### config.mk
export PLATFORM = asap7
export DESIGN_NAME = regfile_8x16
export DESIGN_NICKNAME = d
export VERILOG_FILES = /design/src/rtl/regfile_8x16.sv
export SDC_FILE = /design/constraint.sdc
export NUM_CORES = 1
export LEC_CHECK = 0
export CORE_MARGIN = 1.5
export CORE_UTILIZATION = 55
export CORNER = TC
export DETAILED_ROUTE_END_ITERATION = 8
export DONT_BUFFER_PORTS = 1
export PLACE_DENSITY = 0.73
export SLEW_MARGIN = 20
export SYNTH_ARGS = -nofsm -noshare
export SYNTH_HDL_FRONTEND = slang
export SYNTH_SLANG_ARGS = --single-unit
### constraint.sdc
# times in ps, capacitances in fF
create_clock -name clk -period 510 [get_ports clk]
set_clock_uncertainty 5 [all_clocks]
set_input_delay 0 -clock clk [delete_from_list [all_inputs] [get_ports clk]]
set_output_delay 0 -clock clk [all_outputs]
set_load 5 [all_outputs]
### src/rtl/regfile_8x16.sv
// ---------------------------------------------------------------------------
// regfile_8x16
//
// Purpose:
//   Eight-entry, 16-bit register file with two combinational read ports and
//   one synchronous write port. R0 is hard-wired to zero. A single-cycle
//   clr_in request starts a sequence that zeroes R1..R7, one register per
//   clock, while busy_out is high.
//
// Optional feature:
//   MYCPU_RF_BYPASS_EN - when defined, a write accepted in the current cycle
//   is forwarded combinationally to any read port addressing the same
//   (nonzero) register. When undefined, reads show the pre-write value until
//   the write edge.
//
// Ports:
//   clk         in   1   rising-edge clock
//   rst_n       in   1   asynchronous active-low reset
//   we_in       in   1   write request
//   waddr_in    in   3   write register index
//   wdata_in    in   16  write data
//   raddr0_in   in   3   read port 0 index
//   raddr1_in   in   3   read port 1 index
//   rdata0_out  out  16  read port 0 data
//   rdata1_out  out  16  read port 1 data
//   clr_in      in   1   request to zero the register file
//   busy_out    out  1   high while the clear sequence runs
//
// Write acceptance: a write takes effect at a rising edge only when
// we_in=1, the block is IDLE and clr_in=0. There is no back-pressure;
// a write that is not accepted is dropped, never queued.
// ---------------------------------------------------------------------------
module regfile_8x16 #(
    parameter int DATA_W = 16,
    parameter int NREGS  = 8,
    localparam int AW    = $clog2(NREGS)
) (
    input  logic              clk,
    input  logic              rst_n,
    input  logic              we_in,
    input  logic [AW-1:0]     waddr_in,
    input  logic [DATA_W-1:0] wdata_in,
    input  logic [AW-1:0]     raddr0_in,
    input  logic [AW-1:0]     raddr1_in,
    output logic [DATA_W-1:0] rdata0_out,
    output logic [DATA_W-1:0] rdata1_out,
    input  logic              clr_in,
    output logic              busy_out
);

    typedef enum logic {
        IDLE     = 1'b0,
        CLEARING = 1'b1
    } state_e;

    state_e            state_q, state_d;
    logic [AW-1:0]     cnt_q, cnt_d;
    logic [DATA_W-1:0] regs_q [NREGS];
    logic [DATA_W-1:0] regs_d [NREGS];
    logic              wr_accept;

    // A clear request in the same cycle wins over the write.
    assign wr_accept = we_in && (state_q == IDLE) && !clr_in && (waddr_in != '0);

    // -----------------------------------------------------------------------
    // Next-state logic
    // -----------------------------------------------------------------------
    always_comb begin
        state_d = state_q;
        cnt_d   = cnt_q;
        regs_d  = regs_q;

        case (state_q)
            IDLE: begin
                if (clr_in) begin
                    state_d = CLEARING;
                    cnt_d   = AW'(1);   // R0 is already zero; start at R1
                end else if (wr_accept) begin
                    regs_d[waddr_in] = wdata_in;
                end
            end
            CLEARING: begin
                // clr_in and we_in are ignored here: the sequence runs a
                // fixed NREGS-1 cycles and writes are dropped.
                regs_d[cnt_q] = '0;
                if (cnt_q == AW'(NREGS - 1)) begin
                    state_d = IDLE;
                    cnt_d   = '0;
                end else begin
                    cnt_d = cnt_q + AW'(1);
                end
            end
            default: begin
                state_d = IDLE;
                cnt_d   = '0;
            end
        endcase

        regs_d[0] = '0;
    end

    // -----------------------------------------------------------------------
    // State registers
    // -----------------------------------------------------------------------
    always_ff @(posedge clk or negedge rst_n) begin
        if (!rst_n) begin
            state_q <= IDLE;
            cnt_q   <= '0;
            for (int i = 0; i < NREGS; i++) begin
                regs_q[i] <= '0;
            end
        end else begin
            state_q <= state_d;
            cnt_q   <= cnt_d;
            for (int i = 0; i < NREGS; i++) begin
                regs_q[i] <= regs_d[i];
            end
        end
    end

    assign busy_out = (state_q == CLEARING);

    // -----------------------------------------------------------------------
    // Read ports
    // -----------------------------------------------------------------------
`ifdef MYCPU_RF_BYPASS_EN
    // wr_accept already excludes R0, busy cycles and clear requests, so the
    // forward path can only show data that will actually be written.
    assign rdata0_out = (wr_accept && (raddr0_in == waddr_in)) ? wdata_in : regs_q[raddr0_in];
    assign rdata1_out = (wr_accept && (raddr1_in == waddr_in)) ? wdata_in : regs_q[raddr1_in];
`else
    assign rdata0_out = regs_q[raddr0_in];
    assign rdata1_out = regs_q[raddr1_in];
`endif

endmodule

==> results.txt, run 1 <==
run status: completed
routability cong.: 0.546
worst hold path class: in -> async
M2 usage: 0.265
final-layout fill cell count: 1090
Post-Layout Cell Count: 1156
FF-to-FF Start: busy_out$_DFF_PN0_
Worst VDD drop: 2.61 mV
largest net degree at the start of global routing: 117
M4 WL: 482 um
top-area cell type share of the netlist area: 0.397
nets: 1069
Hold Vio Cnt, Final: 0
synthesized area: 111 um2
Seq/Total Area, Yosys: 0.397
Clock Latency Late Sink: 83 ps
Primary FF master, synth: DFFASRHQNx1
Post-synth top cells: 120 x AO21x1, 116 x DFFASRHQNx1, 88 x INVx1, 69 x AND3x1, 66 x NOR2x1
M3 usage in global routing: 0.249
share of cells above drive strength 1: 0.303
max-cap check violation count: 0
Comb pwr share: 0.349
Post-synth ARST share: 1.00
cell family with most CP delay: simple AND/OR/NAND/NOR gates
IO buf count: 0
CP endpoint kind: flip-flop
slew at the pin closest to its max-slew limit: 226 ps
Routed M3 length: 1490 um
leakage power: 98.1 nW
maximum fanout along the worst path: 35
WL M2: 947 um
Root Buffer: BUFx4
period utilisation layout: 0.770
Arr. time, crit path: 451 ps
post-synth top area cell: DFFASRHQNx1
DRC errors left: 0
Clock transition at path regs: 14 ps
Clock power frac: 0.333
Place WS: 133 ps
R2R Setup Slk: 117 ps
P_int: 0.000615 W
RSZ-0062 raised after global routing: no
R2R cell count: 4
vias in the first global route: 8013
initial DRC count: 223
CP Cell Sequence: INVx6 -> NOR2x2 -> NAND2x1 -> AO21x1
clk buf depth: 2
htree depth: 4
hpwl dp: 1710 um
most common cell in the netlist: AO21x1
hold buffers post-CTS: 131
M4 Use GR: 0.0532
Vias: 9137
antenna fix cells: 0
power density over the cells: 7540 nW/um2
CP Class: reg -> reg
post-CTS setup buffers: 0
reg-to-reg endpoint: regs_q[80]$_DFFE_PN0P_
Syn Inst Count: 844
setup ws final: 117 ps
Slowest Stage Delay on Critical Path: 116 ps
Top Ports: 62
ANT nets after route: 0
Req. time, crit path: 568 ps
clk sink count: 116
TritonCTS buffer count: 17
all-layer global routing usage: 0.121
die span in y: 17.2 um
min Tclk post-route: 393 ps
Buf+Inv Stages, Crit Path: 1
CP startpoint kind: flip-flop
TritonRoute pass-1 iters: 4
FF+latch count, synth: 116
Slew Limit Fails: 0
Max Freq: 2.55 GHz
synth top area cells: DFFASRHQNx1 40%, AO21x1 9.5%, OAI21x1 6.7%
final setup violation count: 0
Via density: 7.90
initial core utilization: 0.557
die area: 295 um2
CP max stage cell: DFFASRHQNx1
CTS tree: done
Synthesis Warnings: 1
busiest layer in global routing: M2
Synth Area per Inst: 0.131 um2
net switching power: 0.000352 W
drt wl/cell: 2.57 um
Die Width: 17.2 um
core area: 199 um2
Final TNS setup: 0 ps
P&R area growth vs syn: 15.8%
Slew HR: 0.293
GRT overflow: 0
Placed Cells: 992
Post-Route WL: 2970 um
num rows: 52
first-pass GRT wire length: 4520 um
Sw Ratio: 0.364
synth unique cells: 33
part of the power in registers: 0.318
## area by class of cell
| type | count | area [um2] | share of cell area |
|---|---|---|---|
| repair buffers | 136 | 10.2 | 0.0798 |
| flip-flops and latches | 116 | 44.0 | 0.343 |
| multi-input cells | 563 | 56.3 | 0.440 |
| inverters | 90 | 4.02 | 0.0314 |
| tie cells | 116 | 5.07 | 0.0396 |
| clock inverters | 5 | 0.379 | 0.00296 |
| clock buffers | 26 | 5.09 | 0.0397 |
| well taps | 104 | 3.03 | 0.0237 |
## per-layer routing
metal	vias up	part of all wire
M6	0	0
M3	812	0.50
M1	3224	-
M2	5040	0.32
M7	-	0
M5	0	0.017
M4	61	0.16
## cell families after synthesis
group                  count (synthesis)  share of synthesized area
XOR/XNOR                               2                    0.00290
other                                  1                   0.000395
AO/OA/AOI/OAI                        341                      0.327
buffers and inverters                164                     0.0931
flip-flops                           116                      0.397
AND/OR/NAND/NOR                      220                      0.179
## registers in the layout, summed over array words and instances, names as in the netlist
signal / flops
busy_out: 1
cnt_q: 3
regs_q: 112
## placed cells by master (no fill, tap or decap), types with 2 or more instances in the layout
cell / netlist / layout
OR4x1: 2 / 2
BUFx8: 0 / 6
AND3x1: 69 / 69
BUFx3: 18 / 2
AO221x1: 32 / 32
OAI21x1: 64 / 64
INVx3: 0 / 4
OA21x2: 65 / 65
AO21x2: 10 / 10
NOR2x1: 66 / 66
BUFx10: 0 / 21
INVx1: 88 / 88
OA211x2: 32 / 32
BUFx2: 49 / 131
AND2x2: 35 / 35
DFFASRHQNx1: 116 / 116
AND4x2: 2 / 2
TIEHIx1: 1 / 116
OR5x1: 3 / 3
NAND2x1: 35 / 35
AO32x1: 16 / 16
AO21x1: 120 / 120
AOI22x1: 2 / 2
AND4x1: 2 / 2
## worst reg2reg max path: stages (launching register included)
cell         delay (ps)
DFFASRHQNx1         116
INVx6                37
NOR2x2               60
NAND2x1             117
AO21x1               37
## how the worst max path moves through the flow
stage | start | end | slack, ps | depth (start not counted)
finish | busy_out$_DFF_PN0_ | regs_q[80]$_DFFE_PN0P_ | 117 | 4
global route | busy_out$_DFF_PN0_ | regs_q[91]$_DFFE_PN0P_ | 111 | 4
CTS | busy_out$_DFF_PN0_ | regs_q[71]$_DFFE_PN0P_ | 130 | 6
detailed placement | busy_out$_DFF_PN0_ | regs_q[91]$_DFFE_PN0P_ | 133 | 4
global placement | busy_out$_DFF_PN0_ | regs_q[93]$_DFFE_PN0P_ | 139 | 4
floorplan | cnt_q[0]$_DFFE_PN0P_ | regs_q[64]$_DFFE_PN0P_ | 256 | 6
## power by group through the flow
stage	sequential [W]	combinational [W]	clock, W
CTS	0.000307	0.000333	0.000322
finish	0.000307	0.000337	0.000322
floorplan	0.000300	0.000301	0
global placement	0.000310	0.000293	0
global route	0.000311	0.000351	0.000333
detailed placement	0.000311	0.000295	0
## metrics by stage
stage	hold WS, ps	area, um2	power, W	util
floorplan	-26.2	116	0.000600	-
global placement	-21.0	113	0.000603	0.568
detailed placement	-20.4	113	0.000605	0.568
CTS	0.0218	128	0.000961	0.644
global route	0.0537	128	0.000995	0.645
finish	2.23	128	0.000966	0.645
Power figures use the tool's default switching activity.
==> inputs of run 2 (changes only) <==
Clock period 510 ps to 380 ps, I/O delays scaled along.
==> run 2 against run 1 <==
Net effect: flip-flop and latch count stayed put; clock power up 31%; first-iteration DRC count increased by 28%; register-to-register slack got worse by 60 ps; final cell count rose by 1.5%; global-route usage is 0.14 points lower; die area did not move; sequential power is 32% higher; combinational power grew 39%; worst hold slack improved by 0.92 ps; worst setup slack worse by 60 ps; non-clock buffer count increased by 16; critical endpoint is now regs_q[74]$_DFFE_PN0P_; largest cell class unchanged.
==> results.txt, run 2 (same netlist as run 1, synthesis figures left out) <==
Die Width: 17.2 um (unchanged)
max-cap check violation count: 0 (unchanged)
reg-to-reg endpoint: regs_q[74]$_DFFE_PN0P_ (was regs_q[80]$_DFFE_PN0P_)
Vias: 9218 (was 9137)
Worst VDD drop: 3.64 mV (was 2.61 mV)
ANT nets after route: 0 (unchanged)
P_int: 0.000822 W (was 0.000615 W)
clk buf depth: 2 (unchanged)
utilization after layout: 0.651 (was 0.645)
Slew Limit Fails: 0 (unchanged)
leakage power: 99.9 nW (was 98.1 nW)
Clock transition at path regs: 15 ps (was 14 ps)
Root Buffer: BUFx4 (unchanged)
Max Freq: 3.10 GHz (was 2.55 GHz)
register area: 44.0 um2 (unchanged)
nets: 1085 (was 1069)
Comb pwr share: 0.361 (was 0.349)
core area: 199 um2 (unchanged)
Clock Latency Late Sink: 85 ps (was 83 ps)
CP startpoint kind: flip-flop (unchanged)
Top Ports: 62 (unchanged)
R2R Setup Slk: 57 ps (was 117 ps)
Post-Layout Cell Count: 1173 (was 1156)
slew at the pin closest to its max-slew limit: 232 ps (was 226 ps)
Slew HR: 0.276 (was 0.293)
Arr. time, crit path: 394 ps (was 451 ps)
period utilisation layout: 0.849 (was 0.770)
Routed M3 length: 1460 um (was 1490 um)
Via density: 7.86 (was 7.90)
part of the power in registers: 0.313 (was 0.318)
share of cells above drive strength 1: 0.314 (was 0.303)
hold buffers post-CTS: 139 (was 131)
max FFs per register: 112 (unchanged)
power density over the cells: 10000 nW/um2 (was 7540 nW/um2)
Placed Cells: 1000 (was 992)
antenna fix cells: 0 (unchanged)
drt wl/cell: 2.51 um (was 2.57 um)
CP endpoint kind: flip-flop (unchanged)
M4 WL: 474 um (was 482 um)
first-pass GRT wire length: 4460 um (was 4520 um)
Setup crit end: regs_q[74]$_DFFE_PN0P_ (was regs_q[80]$_DFFE_PN0P_)
TritonCTS buffer count: 17 (unchanged)
clk sink count: 116 (unchanged)
routability cong.: 0.552 (was 0.546)
die area: 295 um2 (unchanged)
maximum fanout along the worst path: 16 (was 35)
post-CTS setup buffers: 0 (unchanged)
Sw Ratio: 0.366 (was 0.364)
initial DRC count: 285 (was 223)
final setup violation count: 0 (unchanged)
die span in y: 17.2 um (unchanged)
Most flops, register: regs_q (unchanged)
vias in the first global route: 7954 (was 8013)
GRT overflow: 0 (unchanged)
P&R area growth vs syn: 16.8% (was 15.8%)
DRC errors left: 0 (unchanged)
WL M2: 970 um (was 947 um)
Final TNS setup: 0 ps (unchanged)
Hold Vio Cnt, Final: 0 (unchanged)
Post-Route WL: 2950 um (was 2970 um)
commonest non-fill, non-tap cell in the layout: BUFx2 (unchanged)
all-layer global routing usage: 0.119 (was 0.121)
num rows: 52 (unchanged)
worst hold path class: in -> reg (was in -> async)
min Tclk post-route: 323 ps (was 393 ps)
FF-to-FF Start: busy_out$_DFF_PN0_ (unchanged)
TritonRoute pass-1 iters: 4 (unchanged)
net switching power: 0.000476 W (was 0.000352 W)
CP Class: reg -> reg (unchanged)
Req. time, crit path: 451 ps (was 568 ps)
R2R cell count: 6 (was 4)
most frequent cells in the layout: 142 x BUFx2, 120 x AO21x1, 116 x DFFASRHQNx1, 116 x TIEHIx1, 88 x INVx1 (was 131 x BUFx2, 120 x AO21x1, 116 x DFFASRHQNx1, 116 x TIEHIx1, 88 x INVx1)
largest net degree at the start of global routing: 117 (unchanged)
hpwl dp: 1740 um (was 1710 um)
CTS tree: done (unchanged)
initial core utilization: 0.557 (unchanged)
multi-input logic area: 56.3 um2 (unchanged)
RSZ-0062 raised after global routing: no (unchanged)
IO buf count: 0 (unchanged)
final-layout fill cell count: 1084 (was 1090)
run status: completed (unchanged)
htree depth: 4 (unchanged)
Clock power frac: 0.326 (was 0.333)
CP Launch Point: busy_out$_DFF_PN0_ (unchanged)
==> run 2: critical path: stages, from the launching register on <==
cell         delay, ps
DFFASRHQNx1         67
BUFx3               38
INVx6               20
AND3x1             108
OAI21x1             24
OA21x2              24
BUFx2               19
==> run 2: cell type report <==
class,count,share of cell area
multi-input cells,563,0.436
flip-flops and latches,116,0.340
repair buffers,152,0.0890
tie cells,116,0.0392
clock buffers,27,0.0381
inverters,90,0.0311
well taps,104,0.0235
clock inverters,5,0.00316
==> run 2: worst min path at each step <==
stage                       from                       to  slack (ps)  cells after the start
floorplan                  rst_n       busy_out$_DFF_PN0_         -26                      0
global placement           rst_n   regs_q[11]$_DFFE_PN0P_         -21                      0
detailed placement         rst_n   regs_q[11]$_DFFE_PN0P_         -21                      0
CTS                  waddr_in[2]  regs_q[101]$_DFFE_PN0P_         0.5                      3
global route        wdata_in[10]   regs_q[42]$_DFFE_PN0P_           1                      5
finish              wdata_in[10]   regs_q[42]$_DFFE_PN0P_           3                      5
==> run 2: stage by stage <==
| stage | hold slack, ps | instance area [um2] | power [W] | setup slack [ps] |
|---|---|---|---|---|
| after floorplan | -26.2 | 116 | 0.000806 | 126 |
| after global placement | -21.0 | 113 | 0.000815 | 80.1 |
| after detailed placement | -20.8 | 113 | 0.000818 | 74.5 |
| after CTS | 0.512 | 129 | 0.00129 | 62.3 |
| after global routing | 1.37 | 129 | 0.00133 | 50.0 |
| final | 3.15 | 129 | 0.00130 | 57.2 |
==> run 2: per-layer routing <==
layer | vias to the layer above | track usage | share of wire
M1 | 3257 | - | -
M2 | 5037 | 0.277 | 0.33
M6 | 0 | 0 | 0
M4 | 58 | 0.0434 | 0.16
M7 | - | 0 | 0
M3 | 866 | 0.241 | 0.50
M5 | 0 | 0.0208 | 0.014
==> run 2: power groups by stage <==
| stage | sequential (W) | combinational [W] | clock (W) |
|---|---|---|---|
| 5_1_grt | 0.000411 | 0.000487 | 0.000436 |
| 4_1_cts | 0.000405 | 0.000463 | 0.000423 |
| 6_report | 0.000406 | 0.000469 | 0.000423 |
| 3_5_place_dp | 0.000411 | 0.000408 | 0 |
| 3_3_place_gp | 0.000410 | 0.000405 | 0 |
| 2_1_floorplan | 0.000402 | 0.000404 | 0 |
==> inputs of run 3 (changes only) <==
Settings changed: PLACE_DENSITY 0.73 to 0.76.
Clock period 380 ps to 265 ps, I/O delays scaled along.
==> run 3 against run 2 <==
Net effect: cell area rose by 0.12%; largest power group unchanged; via count barely moved; sequential share of layout area barely moved; worst hold slack got worse by 1.1 ps; critical endpoint is now rdata1_out[14]; highest routed layer unchanged; final cell count fell by 1.1%; largest cell class unchanged.
==> results.txt, run 3 (same netlist as run 1, synthesis figures left out) <==
core area: 199 um2 (unchanged)
Comb pwr share: 0.370 (was 0.361)
Place WS: 10.9 ps (was 74.5 ps)
clk buf depth: 2 (unchanged)
initial core utilization: 0.557 (unchanged)
setup ws final: 2.77 ps (was 57.2 ps)
placed instance area: 115 um2 (was 113 um2)
Most flops, register: regs_q (unchanged)
worst hold path class: in -> async (was in -> reg)
CTS tree: done (unchanged)
vias in the first global route: 7990 (was 7954)
hpwl dp: 1770 um (was 1740 um)
die area: 295 um2 (unchanged)
DRC errors left: 0 (unchanged)
maximum fanout along the worst path: 3 (was 16)
largest net degree at the start of global routing: 117 (unchanged)
antenna fix cells: 0 (unchanged)
drt wl/cell: 2.55 um (was 2.51 um)
Root Buffer: BUFx4 (unchanged)
Post-Route WL: 2960 um (was 2950 um)
Hold Vio Cnt, Final: 0 (unchanged)
Vias: 9220 (was 9218)
first-pass GRT wire length: 4460 um (about the same)
GRT overflow: 0 (unchanged)
leakage power: 102 nW (was 99.9 nW)
CP max stage cell: DFFASRHQNx1 (was AND3x1)
TritonCTS buffer count: 17 (unchanged)
die span in y: 17.2 um (unchanged)
min Tclk post-route: 262 ps
clk sink count: 116 (unchanged)
P&R area growth vs syn: 17.0% (was 16.8%)
Clock Latency Late Sink: 83 ps (was 85 ps)
num rows: 52 (unchanged)
Top Ports: 62 (unchanged)
share of cells above drive strength 1: 0.306 (was 0.314)
R2R Setup Slk: 7 ps (was 57 ps)
part of the power in registers: 0.311 (was 0.313)
Via density: 7.95 (was 7.86)
commonest non-fill, non-tap cell in the layout: AO21x1 (was BUFx2)
Clock power frac: 0.319 (was 0.326)
TritonRoute pass-1 iters: 4 (unchanged)
Final TNS setup: 0 ps (unchanged)
total power draw: 0.00187 W (was 0.00130 W)
CP endpoint kind: output port (was flip-flop)
Die Width: 17.2 um (unchanged)
cell family with most CP delay: compound AO/OA/AOI/OAI gates (was simple AND/OR/NAND/NOR gates)
CP startpoint kind: flip-flop (unchanged)
Worst VDD drop: 5.49 mV (was 3.64 mV)
initial DRC count: 309 (was 285)
Buf+Inv Stages, Crit Path: 0 (was 3)
Max Freq: 3.81 GHz
RSZ-0062 raised after global routing: yes (was no)
all-layer global routing usage: 0.120 (was 0.119)
utilization after layout: 0.652 (was 0.651)
slew at the pin closest to its max-slew limit: 216 ps (was 232 ps)
net switching power: 0.000677 W (was 0.000476 W)
htree depth: 4 (unchanged)
Slowest Stage Delay on Critical Path: 69 ps (was 108 ps)
reg-to-reg endpoint: regs_q[42]$_DFFE_PN0P_ (was regs_q[74]$_DFFE_PN0P_)
Slew Limit Fails: 0 (unchanged)
ANT nets after route: 0 (unchanged)
period utilisation layout: 0.990
Req. time, crit path: 260 ps (was 451 ps)
R2R cell count: 6 (unchanged)
routability cong.: 0.583 (was 0.552)
CP Cell Sequence: NOR2x1 -> AO21x1 -> AO221x1 -> OA21x2 (was BUFx3 -> INVx6 -> AND3x1 -> OAI21x1 -> OA21x2 -> BUFx2)
IO buf count: 0 (unchanged)
CP Class: reg -> out (was reg -> reg)
Clock transition at path regs: 13 ps (was 15 ps)
Sw Ratio: 0.361 (was 0.366)
P_int: 0.00120 W (was 0.000822 W)
Arr. time, crit path: 257 ps (was 394 ps)
power density over the cells: 14500 nW/um2 (was 10000 nW/um2)
max FFs per register: 112 (unchanged)
final setup violation count: 0 (unchanged)
post-route cell area: 129 um2 (about the same)
run status: completed (unchanged)
max-cap check violation count: 0 (unchanged)
FF-to-FF Start: busy_out$_DFF_PN0_ (unchanged)
Slew HR: 0.325 (was 0.276)
most frequent cells in the layout: 120 x AO21x1, 116 x DFFASRHQNx1, 116 x TIEHIx1, 101 x BUFx2, 88 x INVx1 (was 142 x BUFx2, 120 x AO21x1, 116 x DFFASRHQNx1, 116 x TIEHIx1, 88 x INVx1)
nets: 1076 (was 1085)
## run 3: changes by cell type in the layout (fill, tap and decap cells not counted), sizes merged
cell / delta
INV: -3
BUF: -10
## run 3: worst max path at each step
stage                            from                      end  slack (ps)  cells past startpoint
3_3_place_gp       busy_out$_DFF_PN0_  regs_q[106]$_DFFE_PN0P_          14                      5
4_1_cts        regs_q[94]$_DFFE_PN0P_           rdata1_out[14]           2                      4
2_1_floorplan    cnt_q[0]$_DFFE_PN0P_   regs_q[64]$_DFFE_PN0P_          11                      6
3_5_place_dp       busy_out$_DFF_PN0_  regs_q[106]$_DFFE_PN0P_          11                      5
6_report       regs_q[94]$_DFFE_PN0P_           rdata1_out[14]           3                      4
5_1_grt        regs_q[86]$_DFFE_PN0P_            rdata1_out[6]          -3                      4
## run 3: tightest hold or removal path: cells and delay by family
family                 cells  cell delay (ps)
buffers and inverters      6              125
## run 3: final cells by class
type,instances,area [um2]
flip-flops and latches,116,44.0
repair buffers,143,11.9
clock buffers,26,5.00
multi-input cells,563,56.3
clock inverters,2,0.146
fillers,1073,69.2
tie cells,116,5.07
inverters,90,4.02
well taps,104,3.03
## run 3: routing by layer
layer | wire [um] | vias to the layer above | GRT usage
M1 | - | 3235 | -
M2 | 931 | 5056 | 0.275
M3 | 1500 | 867 | 0.248
M4 | 477 | 62 | 0.0383
M5 | 54 | 0 | 0.0210
M6 | 0 | 0 | 0
M7 | 0 | - | 0
## run 3: power groups by stage
stage / Combinational [W] / Sequential, W / Clock (W)
after CTS: 0.000675 / 0.000582 / 0.000595
after global placement: 0.000619 / 0.000588 / 0
after detailed placement: 0.000624 / 0.000589 / 0
final: 0.000694 / 0.000582 / 0.000598
after floorplan: 0.000579 / 0.000577 / 0
after global routing: 0.000719 / 0.000588 / 0.000614
## run 3: timing repair
item | in CTS | in global routing
setup buffers | 1 | 12
hold buffers | 103 | 0
setup endpoints to repair | 1 | 34
pin swaps | 0 | 18
hold endpoints to repair | 232 | 0
## run 3: stage by stage
stage	instances	hold slack, ps
floorplan	959	-26.2
global placement	1016	-22.1
detailed placement	1016	-22.8
CTS	1148	0.0863
global route	1160	2.12
finish	1160	2.01
